## src/rtl/sqwave_gen_multi.sv

```systemverilog
// Multi-channel square/PWM generator: per-channel period, high time and amplitude, reconfigured at period boundaries.
// Optional macro PHASE_OFFSET_EN adds cfg_phase so a channel's counter starts from a programmed phase.
module sqwave_gen_multi #(
    parameter int NCH = 2,
    parameter int DW  = 8,
    parameter int CW  = 16,
    parameter int CHW = 1
) (
    input  logic              clk,
    input  logic              rst,
    input  logic [NCH-1:0]    en,
    input  logic              cfg_valid,
    output logic              cfg_ready,
    input  logic [CHW-1:0]    cfg_ch,
    input  logic [CW-1:0]     cfg_period,
    input  logic [CW-1:0]     cfg_high,
    input  logic [DW-1:0]     cfg_amp,
`ifdef PHASE_OFFSET_EN
    input  logic [CW-1:0]     cfg_phase,
`endif
    output logic [NCH*DW-1:0] op,
    output logic [NCH-1:0]    wrap
);
    // Handshake: a config moves into the single pending slot on a posedge with cfg_valid && cfg_ready;
    // cfg_ready is low exactly while the slot is occupied, and the requester holds its data until then.
    logic           pend_valid;
    logic [CHW-1:0] pend_ch;
    logic [CW-1:0]  pend_period;
    logic [CW-1:0]  pend_high;
    logic [DW-1:0]  pend_amp;
    logic [CW-1:0]  pend_start;
    logic [NCH-1:0] apply;
    logic           accept;
    logic           ch_ok;

    assign cfg_ready = !pend_valid;
    assign accept    = cfg_valid && cfg_ready;
    assign ch_ok     = 32'(cfg_ch) < 32'(NCH);

`ifdef PHASE_OFFSET_EN
    logic [CW-1:0] pend_phase;
    logic [CW-1:0] pend_last;
    assign pend_last  = (pend_period == '0) ? '0 : pend_period - CW'(1);
    assign pend_start = (pend_phase > pend_last) ? pend_last : pend_phase;
`else
    assign pend_start = '0;
`endif

    // Out-of-range channel indices complete the handshake but never occupy the slot.
    always_ff @(posedge clk) begin
        if (!rst) begin
            pend_valid  <= 1'b0;
            pend_ch     <= '0;
            pend_period <= '0;
            pend_high   <= '0;
            pend_amp    <= '0;
`ifdef PHASE_OFFSET_EN
            pend_phase  <= '0;
`endif
        end else begin
            if (|apply) pend_valid <= 1'b0;
            if (accept && ch_ok) begin
                pend_valid  <= 1'b1;
                pend_ch     <= cfg_ch;
                pend_period <= cfg_period;
                pend_high   <= cfg_high;
                pend_amp    <= cfg_amp;
`ifdef PHASE_OFFSET_EN
                pend_phase  <= cfg_phase;
`endif
            end
        end
    end

    for (genvar i = 0; i < NCH; i++) begin : g_ch
        logic [CW-1:0] period_r;
        logic [CW-1:0] high_r;
        logic [DW-1:0] amp_r;
        logic [DW-1:0] op_r;
        logic [CW-1:0] cnt;
        logic [CW-1:0] cur;
        logic [CW-1:0] p_last;
        logic          at_last;

        // A programmed period of 0 behaves as a one-sample period.
        assign p_last   = (period_r == '0) ? '0 : period_r - CW'(1);
        assign at_last  = (cur == p_last);
        assign wrap[i]  = en[i] && at_last;
        assign apply[i] = pend_valid && (pend_ch == CHW'(i)) && (!en[i] || at_last);
        assign op[i*DW +: DW] = op_r;

`ifdef PHASE_OFFSET_EN
        logic          en_q;
        logic [CW-1:0] phase_r;
        logic [CW-1:0] start_cur;
        // On the first enabled clock the counter is treated as already sitting at the phase start.
        assign start_cur = (phase_r > p_last) ? p_last : phase_r;
        assign cur       = (en[i] && !en_q) ? start_cur : cnt;

        always_ff @(posedge clk) begin
            if (!rst) begin
                en_q    <= 1'b0;
                phase_r <= '0;
            end else begin
                en_q <= en[i];
                if (apply[i]) phase_r <= pend_phase;
            end
        end
`else
        assign cur = cnt;
`endif

        always_ff @(posedge clk) begin
            if (!rst) begin
                cnt      <= '0;
                period_r <= CW'(256);
                high_r   <= CW'(128);
                amp_r    <= '1;
                op_r     <= '0;
            end else begin
                if (en[i]) begin
                    op_r <= (cur < high_r) ? amp_r : '0;
                    cnt  <= at_last ? '0 : cur + CW'(1);
                end else begin
                    op_r <= '0;
                    cnt  <= '0;
                end
                // New settings take over only on the wrap clock, so the next period is entirely new.
                if (apply[i]) begin
                    period_r <= pend_period;
                    high_r   <= pend_high;
                    amp_r    <= pend_amp;
                    if (en[i]) cnt <= pend_start;
                end
            end
        end
    end
endmodule

```

## config.mk

```make
export PLATFORM = ihp-sg13g2
export DESIGN_NAME = sqwave_gen_multi
export DESIGN_NICKNAME = d
export VERILOG_FILES = /design/src/rtl/sqwave_gen_multi.sv
export SDC_FILE = /design/constraint.sdc
export NUM_CORES = 1
export LEC_CHECK = 0
export BUFFER_PORTS_ARGS = -buffer_cell sg13g2_buf_2
export CAP_MARGIN = 20
export CORE_MARGIN = 20
export CORE_UTILIZATION = 35
export DETAILED_ROUTE_END_ITERATION = 8
export GPL_TIMING_DRIVEN = 0
export SYNTH_ARGS = -nofsm -noshare
export SYNTH_HDL_FRONTEND = slang
export SYNTH_SLANG_ARGS = --single-unit
```

## constraint.sdc

```tcl
create_clock -name clk -period 2.65 [get_ports clk]
set_clock_uncertainty 0.05 [all_clocks]
set_input_delay 0.265 -clock clk [delete_from_list [all_inputs] [get_ports clk]]
set_output_delay 0.265 -clock clk [all_outputs]
set_load 0.02 [all_outputs]
```

* After elaboration in Yosys (flattened, before gate mapping)
Cells that the tools add are included.
Cells by class: muxes and demuxes 12, bitwise operators 1, order comparisons 2, equal/unequal tests 2, reductions and logical operators 18, add/subtract/negate cells 4
Operator list (count):
- 2-to-1 mux 16 bit | 10
- adder 16 x 1 -> 16 bit, second input constant | 2
- equality test 16 bit | 2
- logical NOT 16 bit | 2
- < comparator 16 bit | 2
- subtractor 16 x 1 -> 16 bit, second input constant | 2
- logical AND 1 bit | 7
- AND reduction 3 bit | 2
- logical NOT 1 bit | 3
- logical OR 1 bit | 2
- 2-to-1 mux 1 bit | 2
- nonzero test 2 bit | 1
- OR reduction 2 bit | 1
- NOT 1 bit | 1
Word-level totals: output and inout bits 19, register bits 170, logic and storage cells 54, input bits 46

* Depth between registers and ports, before layout
Gate-level depths: netlist of the first run.
depth in word-level cells 8, mapped depth 13, gate-level depth less buffers 8

* Worst setup path after synthesis of the first run
No wires, ideal clock.
path kind register to output, start reg g_ch[1].period_r[0], end out wrap[1], arrival 1.775 ns, cell stages (with the launch flop) 12, data required time 2.335 ns, buffers on the path 3, slack 0.560 ns, path through dfrbpq_1 -> buf_16 -> or4_1 -> buf_4 -> nor4_2 -> a22oi_1 -> nor4_2 -> a221oi_1 -> a21o_1 -> nor4_2 -> buf_8 -> and2_1
Between the ends: cells in the longest elaborated chain, start to end 4, elaborated cells on any way between the ends 5, classes of those cells add/sub (1); eq/ne (1); mux (1); reduce/logical (2)
Ends and longest elaborated chain:
- start: declaration | RTL line 76 | logic [CW-1:0] period_r;
- start signal: assignment | RTL line 130 | period_r <= pend_period;
- subtractor 16 x 1 -> 16 bit / logical NOT 16 bit (equally long branches) | RTL line 86 | assign p_last = (period_r == '0) ? '0 : period_r - CW'(1);
- 2-to-1 mux 16 bit * | RTL line 86
- equality test 16 bit * | RTL line 87 | assign at_last = (cur == p_last);
- logical AND 1 bit * | RTL line 88 | assign wrap[i] = en[i] && at_last;
- end: declaration | RTL line 22 | output logic [NCH-1:0] wrap
Every way passes the cells marked *; elsewhere a longest branch is shown, timed or not.

* Final worst setup path of the first run
start reg g_ch[1].period_r[2], end out wrap[1]
The elaborated chain is that of the path after synthesis.

==> results.py, run 1 <==
metrics = {
    "critical_path": {
        "crit_path_top_delay_cell": "nor4_2",
        "arrival_ps": 2250,
        "end_kind": "primary output",
        "crit_required_ps": 2340,
        "cpMostUsedCell": "buf_8",
        "start_kind": "register",
        "path_max_fanout": 4,
        "crit_chain": "buf_8, or4_1, buf_8, nor4_2, buf_2, a22oi_1, nor4_2, a221oi_1, a21o_1, nor4_2, buf_8, buf_16, and2_2, buf_8",
        "criticalPathCategory": "reg2out",
        "crit_path_max_incr_delay_ps": 220,
    },
    "finish": {
        "syn2layout_area_growth_pct": 22.1,
        "nFillCells": 2931,
        "finalInstanceArea_sq_mm": 0.0215,
        "layout-drive-gt1-share_pct": 12.5,
        "final_util_pct": 43.8,
        "n_antenna_cell": 0,
        "seq_area_sq_mm": 0.00833,
        "fin_nets": 1409,
        "multi_input_area_sq_mm": 0.00833,
    },
    "clock_network": {
        "cts_tree": "done",
        "clock-sinks": 170,
        "cts_buffers": 49,
        "clkTransAtPathRegs_ps": 30,
        "cts-root-buf": "buf_8",
        "insertion_delay_ps": 370,
        "cts.path.max_buffers": 3,
        "h-tree-depth": 5,
    },
    "timing": {
        "tightest_slew_ps": 440,
        "slew_headroom_pct": 82.4,
        "min_period_over_period_pct": 96.7,
        "rsz0062_at_grt": "yes",
        "whs_ps": 102,
        "hold_viol_final": 0,
        "drv_slew": 0,
        "clock.fmax_ghz": 0.390,
        "drv_fanout": 1,
        "min_period_ps": 2560,
        "setup_violations": 0,
    },
    "power_and_ir_drop": {
        "seqPwrFrac_pct": 53.8,
        "switching_share_pct": 16.6,
        "clkPwrFrac_pct": 40.2,
        "irDropWorstVdd_v": 0.00384,
        "leakage_nw": 1850,
        "switching_power_mw": 1.10,
        "p_int_mw": 5.53,
        "total_power_mw": 6.63,
        "powerDensity_mw_per_mm2": 308,
        "p_comb_share_pct": 6.0,
    },
    "route": {
        "routedWlPerCell_um": 26.6,
        "wirelength_mm": 36.5,
        "drc": 0,
        "drt_iter0_markers": 413,
        "avgViaCountPerCell": 5.57,
        "postRouteAntennaNets": 0,
        "vias": 7637,
        "drt_pass1_iterations": 5,
    },
    "floorplanning": {
        "ios": 65,
        "initial_core_util_pct": 35.9,
        "fp.dieH_um": 265,
        "coreArea_sq_mm": 0.0491,
        "die_w_um": 265,
        "dieArea_sq_mm": 0.0700,
        "taps": 0,
        "rows": 58,
    },
    "outcome": {
        "violations": "fanout limit",
        "status": "finished, violations left",
    },
    "synthesis": {
        "synth_top_area_share_pct": 47.2,
        "syn-instance-count": 1021,
        "syn_area_per_cell_sq_um": 17.3,
        "ys_warn_count": 1,
        "seq_area_frac_synth_pct": 47.2,
        "synth_area_sq_mm": 0.0176,
        "synth.distinct_cells": 35,
        "synth.area.top_cells": "dfrbpq_1 (47%), mux2_1 (13%), and2_1 (7.6%)",
        "yosysTopAreaCell": "dfrbpq_1",
        "ys_ff_latch": 170,
    },
    "grt": {
        "grt.overflow.total": 0,
        "grt_pass1_vias": 7906,
        "antenna_found_initial": 0,
        "grt_pass1_wl_mm": 54.8,
        "grt_max_degree": 17,
        "grt.total_usage_pct": 6.88,
    },
    "placed_design": {
        "gp_congestion": 0.494,
        "port-buffer-count": 64,
        "dp_hpwl_mm": 29.1,
        "post_dp_cell_area_sq_mm": 0.0198,
    },
    "flow_run": {
        "maxCapViolations": 0,
    },
    "worst_hold_path": {
        "hold_path_class": "in2reg",
    },
}
==> synth_stat cells (all sizes together) <==
| library cell | number |
|---|---|
| dfrbpq | 170 |
| and2 | 148 |
| mux2 | 128 |
| buf | 90 |
| nor2 | 64 |
| nand2b | 55 |
| nand2 | 51 |
| xnor2 | 43 |
| nor3 | 38 |
| inv | 31 |
| o21ai | 31 |
| a21oi | 25 |
| nor4 | 20 |
| a221oi | 19 |
| nand3 | 19 |
| nor2b | 18 |
| xor2 | 11 |
| a22oi | 10 |
| nand4 | 9 |
| a21o | 8 |
| and3 | 7 |
| and4 | 7 |
| or2 | 7 |
| or3 | 6 |
| or4 | 4 |
| nand3b | 1 |
| tiehi | 1 |
==> sequential cells by signal, indices dropped and copies added, names as in the netlist <==
register,flops
g_ch.cnt,32
g_ch.high_r,32
g_ch.period_r,32
g_ch.amp_r,16
g_ch.op_r,16
pend_high,16
pend_period,16
pend_amp,8
pend_ch,1
pend_valid,1
==> through the flow <==
stage               cells  setup slack (ps)  TNS, ps
floorplan            1190               560        0
global placement     1254               107        0
detailed placement   1297              -144    -3110
CTS                  1360             -77.5    -77.5
global route         1371             -78.4    -78.4
finish               1371              88.8        0
==> critical path: cells and delay by family (launching register included) <==
family,cells,cell delay (ps)
AO/OA/AOI/OAI,3,330
buffers and inverters,6,580
flip-flops,1,180
AND/OR/NAND/NOR,5,800
==> final timing paths <==
path	start	endpoint	slack, ps	depth (start not counted)
hold reg to reg	g_ch[0].amp_r[2]$_SDFFE_PN1P_	g_ch[0].op_r[2]$_SDFF_PN0_	210	1
setup reg to reg	g_ch[0].period_r[0]$_SDFFE_PN0P_	g_ch[0].amp_r[4]$_SDFFE_PN1P_	160	15
setup / recovery	g_ch[1].period_r[2]$_SDFFE_PN0P_	wrap[1]	90	14
hold / removal	en[1]	g_ch[1].cnt[15]$_SDFF_PN0_	100	4
==> cells in the final DEF, fill, tap and decap left out, types with 18 or more instances in the layout <==
| cell type | n |
|---|---|
| and2_1 | 147 |
| xnor2_1 | 43 |
| a221oi_1 | 19 |
| o21ai_1 | 31 |
| buf_8 | 42 |
| buf_2 | 85 |
| tiehi | 170 |
| nor2b_1 | 18 |
| dfrbpq_1 | 167 |
| mux2_1 | 128 |
| nand3_1 | 19 |
| nand2_1 | 49 |
| nor2_1 | 63 |
| inv_1 | 41 |
| buf_1 | 112 |
| nand2b_1 | 54 |
| nor3_1 | 34 |
| a21oi_1 | 25 |
==> power by group through the flow <==
| stage | sequential [mW] | combinational (mW) | clock (mW) |
|---|---|---|---|
| after detailed placement | 3.60 | 0.392 | 0 |
| after CTS | 3.57 | 0.394 | 2.70 |
| after global placement | 3.60 | 0.371 | 0 |
| after global routing | 3.57 | 0.437 | 2.81 |
| after floorplan | 3.59 | 0.261 | 0 |
| final | 3.57 | 0.396 | 2.67 |
==> routing by layer <==
metal	global-route usage (%)	wire [um]	vias to the layer above	share of wire (%)
Metal2	16.0	18100	3318	50
Metal4	0.155	1460	7	4.0
Metal1	-	-	4096	-
Metal3	11.8	16900	216	46
Metal5	0	70	-	0.19
==> area by class of cell <==
type / count / area share (%)
sequential: 170 / 38.7
multi-input combinational: 729 / 38.7
clock buffer: 49 / 6.98
tie: 170 / 5.73
timing repair buffer: 126 / 5.17
buffer: 86 / 3.71
inverter: 31 / 0.783
clock inverter: 10 / 0.253
==> repair_timing <==
item,4_1_cts,5_1_grt
cloned,0,0
setup buffers,4,15
hold endpoints to repair,0,0
pin swaps,2,8
hold buffers,0,0
gates resized for setup,2,23
setup endpoints to repair,25,37
==> cell families after synthesis <==
| logic type | count (synthesis) | synth area share (%) |
|---|---|---|
| buffers and inverters | 121 | 5.85 |
| AOI/OAI and AO/OA | 93 | 5.63 |
| and+or+nand+nor | 454 | 23.7 |
| other | 1 | 0.0411 |
| DFF | 170 | 47.2 |
| xor gates and xnor gates | 54 | 4.44 |
| muxes | 128 | 13.2 |
No activity file was read; power rests on OpenSTA's default activity.
==> run 2, diff against run 1 <==
- CORE_UTILIZATION: 35 -> 61
- PLACE_DENSITY: default -> 0.83
- RECOVER_POWER: default -> 25
==> results.py, run 2 (synthesized netlist as in run 1, its figures left out) <==
metrics = {
    "outcome": {
        "status": "finished, violations left",
        "violations": "fanout limit",
    },
    "critical_path": {
        "end_kind": "primary output",
        "path_max_fanout": 8,
        "reg2reg_from": "g_ch[1].period_r[1]$_SDFFE_PN0P_",
        "reg2reg_depth": 16,
        "crit_required_ps": 2340,
        "criticalPathCategory": "reg2out",
        "arrival_ps": 2250,
        "reg2reg_slack_ps": 170,
        "reg2reg_to": "g_ch[1].high_r[7]$_SDFFE_PN1P_",
        "start_kind": "register",
    },
    "timing": {
        "rsz0062_at_grt": "yes",
        "whs_ps": 101,
        "hold_viol_final": 0,
        "fin_ws_ps": 87.7,
        "setup_violations": 0,
        "slew_headroom_pct": 74.1,
        "tightest_slew_ps": 649,
        "setup_tns_ps": 0,
        "drv_fanout": 1,
        "drv_slew": 0,
        "min_period_over_period_pct": 96.7,
        "min_period_ps": 2560,
        "clock.fmax_ghz": 0.390,
    },
    "grt": {
        "grt.overflow.total": 0,
        "grt_pass1_wl_mm": 54.9,
        "grt_pass1_vias": 7915,
        "grt_max_degree": 17,
        "grt.total_usage_pct": 10.7,
        "antenna_found_initial": 0,
    },
    "route": {
        "wl_metal4_mm": 1.38,
        "postRouteAntennaNets": 0,
        "drt-metal2-wl_mm": 18.0,
        "drt_iter0_markers": 554,
        "highest_layer": "Metal5",
        "avgViaCountPerCell": 5.78,
        "drc": 0,
        "dr_wl_metal3_mm": 15.7,
        "routedWlPerCell_um": 25.7,
        "wirelength_mm": 35.1,
        "vias": 7888,
        "drt_pass1_iterations": 5,
    },
    "placed_design": {
        "dp_hpwl_mm": 27.0,
        "port-buffer-count": 64,
        "gp_congestion": 0.524,
        "place_ws_ps": -104,
    },
    "clock_network": {
        "h-tree-depth": 5,
        "cts_buffers": 49,
        "cts_tree": "done",
        "insertion_delay_ps": 370,
        "clock-sinks": 170,
        "clkTransAtPathRegs_ps": 30,
        "cts.path.max_buffers": 3,
        "cts-root-buf": "buf_8",
    },
    "power_and_ir_drop": {
        "total_power_mw": 6.62,
        "irDropWorstVdd_v": 0.00675,
        "leakage_nw": 577,
        "powerDensity_mw_per_mm2": 309,
    },
    "worst_hold_path": {
        "holdPathEnd": "g_ch[1].cnt[15]$_SDFF_PN0_",
        "hold_path_class": "in2reg",
        "min_path_cells": 4,
        "min-delay-start": "en[1]",
    },
    "finish": {
        "final_common_cell": "tiehi",
        "layout-drive-gt1-share_pct": 10.6,
        "fin_nets": 1403,
        "top_regs": "g_ch.cnt x32, g_ch.high_r x32, g_ch.period_r x32",
        "syn2layout_area_growth_pct": 21.5,
        "most-common-layout-cells": "tiehi (170), dfrbpq_1 (169), and2_1 (147)",
        "n_antenna_cell": 0,
    },
    "floorplanning": {
        "ios": 65,
        "fp.dieH_um": 210,
        "die_w_um": 210,
        "taps": 0,
        "rows": 44,
        "initial_core_util_pct": 62.6,
        "dieArea_sq_mm": 0.0441,
        "coreArea_sq_mm": 0.0282,
    },
    "flow_run": {
        "maxCapViolations": 0,
    },
}
-- run 2: changes by cell type in the layout (fill, tap and decap cells not counted), sizes merged --
cell / before / now
buf: 261 / 255
-- run 2: metrics by stage --
| step | util, % | instance area, sq um | instances |
|---|---|---|---|
| finish | 76.0 | 21400 | 1365 |
| global route | 76.0 | 21400 | 1365 |
| CTS | 75.8 | 21400 | 1360 |
| detailed placement | 70.1 | 19800 | 1297 |
| global placement | 69.0 | 19500 | 1254 |
| floorplan | - | 18900 | 1190 |
-- run 2: layer usage --
layer | vias to the layer above | global-route usage (%)
Metal1 | 4087 | -
Metal5 | - | 0
Metal3 | 257 | 17.4
Metal2 | 3540 | 26.3
Metal4 | 4 | 0.160
-- run 2: timing repair --
| action | 4_1_cts | 5_1_grt |
|---|---|---|
| pin swaps | 2 | 5 |
| endpoints found under the setup margin | 17 | 40 |
| gates resized for setup | 2 | 14 |
| setup buffers | 4 | 7 |
| hold buffers | 0 | 0 |
-- run 2: how the worst max path moves through the flow --
stage	startpoint	cells after the start	to	slack [ps]
after floorplan	g_ch[1].period_r[0]$_SDFFE_PN0P_	11	wrap[1]	560
after global placement	g_ch[1].period_r[0]$_SDFFE_PN0P_	12	wrap[1]	160
after detailed placement	g_ch[1].period_r[0]$_SDFFE_PN0P_	14	g_ch[1].period_r[13]$_SDFFE_PN0P_	-100
after CTS	g_ch[1].period_r[0]$_SDFFE_PN0P_	14	wrap[1]	-50
after global routing	g_ch[1].period_r[1]$_SDFFE_PN0P_	14	wrap[1]	-70
final	g_ch[1].period_r[1]$_SDFFE_PN0P_	14	wrap[1]	90
-- run 2: worst max-delay path: stages, from the launching register on --
cell      delay [ps]
dfrbpq_1         180
buf_8             90
or4_1            220
buf_8             90
nor4_2            80
buf_2            120
a22oi_1          100
nor4_2           160
a221oi_1          80
a21o_1           150
nor4_2           210
buf_8            130
buf_8             80
and2_2           110
buf_8             80
-- run 2: area by class of cell --
type / instances / area [sq um]
multi-input cells: 729 / 8280
tie cells: 170 / 1230
inverters: 31 / 169
repair buffers: 118 / 1000
plain buffers: 88 / 856
clock buffers: 49 / 1500
fillers: 1162 / 6750
clock inverters: 10 / 54.4
flip-flops and latches: 170 / 8330
-- run 2: power by group --
group / internal (mW) / total, mW / switching [mW]
logic: 0.184 / 0.393 / 0.209
registers: 3.54 / 3.57 / 0.0267
clock network: 1.80 / 2.66 / 0.862
==> run 3, diff against run 2 <==
- PLACE_DENSITY: 0.83 -> default
- PLACE_DENSITY_LB_ADDON: default -> 0.3
==> results.py, run 3 (synthesized netlist as in run 1, its figures left out) <==
metrics = {
    "outcome": {
        "status": "finished, violations left",
        "violations": "fanout limit",
    },
    "timing": {
        "slew_headroom_pct": 76.3,
        "drv_fanout": 1,
        "drv_slew": 0,
        "min_period_ps": 2550,
        "clock.fmax_ghz": 0.392,
        "rsz0062_at_grt": "yes",
        "setup_violations": 0,
        "tightest_slew_ps": 594,
        "setup_tns_ps": 0,
        "min_period_over_period_pct": 96.2,
        "hold_viol_final": 0,
    },
    "power_and_ir_drop": {
        "switching_share_pct": 16.5,
        "switching_power_mw": 1.09,
        "total_power_mw": 6.62,
        "p_int_mw": 5.52,
        "powerDensity_mw_per_mm2": 309,
        "clkPwrFrac_pct": 40.2,
        "irDropWorstVdd_v": 0.00653,
        "leakage_nw": 567,
        "p_comb_share_pct": 5.9,
        "seqPwrFrac_pct": 53.9,
    },
    "critical_path": {
        "criticalPathCategory": "reg2out",
        "end_kind": "primary output",
        "arrival_ps": 2230,
        "start_kind": "register",
        "path_max_fanout": 8,
        "crit_required_ps": 2340,
    },
    "route": {
        "routedWlPerCell_um": 25.9,
        "drc": 0,
        "wirelength_mm": 35.2,
        "vias": 7679,
        "drt_iter0_markers": 403,
        "avgViaCountPerCell": 5.65,
        "postRouteAntennaNets": 0,
        "drt_pass1_iterations": 5,
    },
    "floorplanning": {
        "ios": 65,
        "die_w_um": 210,
        "fp.dieH_um": 210,
        "coreArea_sq_mm": 0.0282,
        "taps": 0,
        "dieArea_sq_mm": 0.0441,
        "initial_core_util_pct": 62.6,
        "rows": 44,
    },
    "clock_network": {
        "clkTransAtPathRegs_ps": 30,
        "cts_buffers": 49,
        "h-tree-depth": 5,
        "cts_tree": "done",
        "insertion_delay_ps": 370,
        "cts-root-buf": "buf_8",
        "clock-sinks": 170,
        "cts.path.max_buffers": 3,
    },
    "finish": {
        "final_util_pct": 76.0,
        "top_regs": "g_ch.cnt x32, g_ch.high_r x32, g_ch.period_r x32",
        "layout-drive-gt1-share_pct": 10.7,
        "n_antenna_cell": 0,
        "syn2layout_area_growth_pct": 21.4,
        "final_common_cell": "tiehi",
        "fin_nets": 1398,
        "most-common-layout-cells": "tiehi (170), dfrbpq_1 (169), and2_1 (148)",
    },
    "placed_design": {
        "dp_hpwl_mm": 27.0,
        "port-buffer-count": 64,
        "gp_congestion": 0.519,
    },
    "grt": {
        "grt_max_degree": 17,
        "grt.total_usage_pct": 10.7,
        "grt_pass1_vias": 7923,
        "grt.overflow.total": 0,
        "grt_pass1_wl_mm": 54.3,
        "antenna_found_initial": 0,
    },
    "worst_hold_path": {
        "hold_path_class": "in2reg",
    },
    "flow_run": {
        "maxCapViolations": 0,
    },
}
-- run 3: final cells by class --
cell class	instances	area (sq um)
inverter	31	169
fill	1212	6770
clock inverter	10	54.4
clock buffer	49	1500
buffer	90	878
tie	170	1230
multi-input combinational	729	8320
sequential	170	8330
timing repair buffer	111	929
-- run 3: path summary, 6_finish.rpt --
kind / from / end / slack [ps] / cells past startpoint
max: g_ch[1].period_r[0]$_SDFFE_PN0P_ / wrap[1] / 100 / 13
min: cfg_high[8] / pend_high[8]$_SDFFE_PN0P_ / 110 / 3
max reg2reg: g_ch[1].period_r[0]$_SDFFE_PN0P_ / g_ch[1].high_r[10]$_SDFFE_PN0P_ / 170 / 16
min reg2reg: g_ch[0].amp_r[1]$_SDFFE_PN1P_ / g_ch[0].op_r[1]$_SDFF_PN0_ / 210 / 1
-- run 3: critical path, stage by stage (launching register included) --
cell      delay [ps]
dfrbpq_2         190
buf_16            80
or4_1            200
buf_4             90
nor4_2           210
a22oi_1          150
nor4_2           110
a221oi_1          80
a21o_1           150
nor4_2           220
buf_8            140
buf_8             80
and2_1           100
buf_8             80
-- run 3: what timing repair did --
action,CTS,global route
pin swaps,2,5
hold buffers,0,0
gates resized for setup,4,15
setup buffers,2,2
endpoints found under the setup margin,25,27
-- run 3: power by group through the flow --
stage	Combinational (mW)	Clock (mW)	Sequential, mW
finish	0.393	2.66	3.57
global route	0.429	2.78	3.57
CTS	0.389	2.66	3.57
detailed placement	0.385	0	3.60
global placement	0.362	0	3.59
floorplan	0.261	0	3.59
-- run 3: metrics by stage --
| stage | cells | hold slack, ps | setup WS, ps | instance area [sq um] |
|---|---|---|---|---|
| after global routing | 1360 | 74.5 | -26.6 | 21400 |
| after CTS | 1358 | 78.1 | 6.94 | 21300 |
| after global placement | 1254 | 206 | 179 | 19500 |
| after detailed placement | 1297 | 208 | -120 | 19800 |
| final | 1360 | 107 | 101 | 21400 |
| after floorplan | 1190 | 197 | 560 | 18900 |
-- run 3: per-layer routing --
metal   wire length, um  track usage [%]
Metal2            18200             26.3
Metal3            15500             17.1
Metal4             1470            0.441
Metal5                8                0
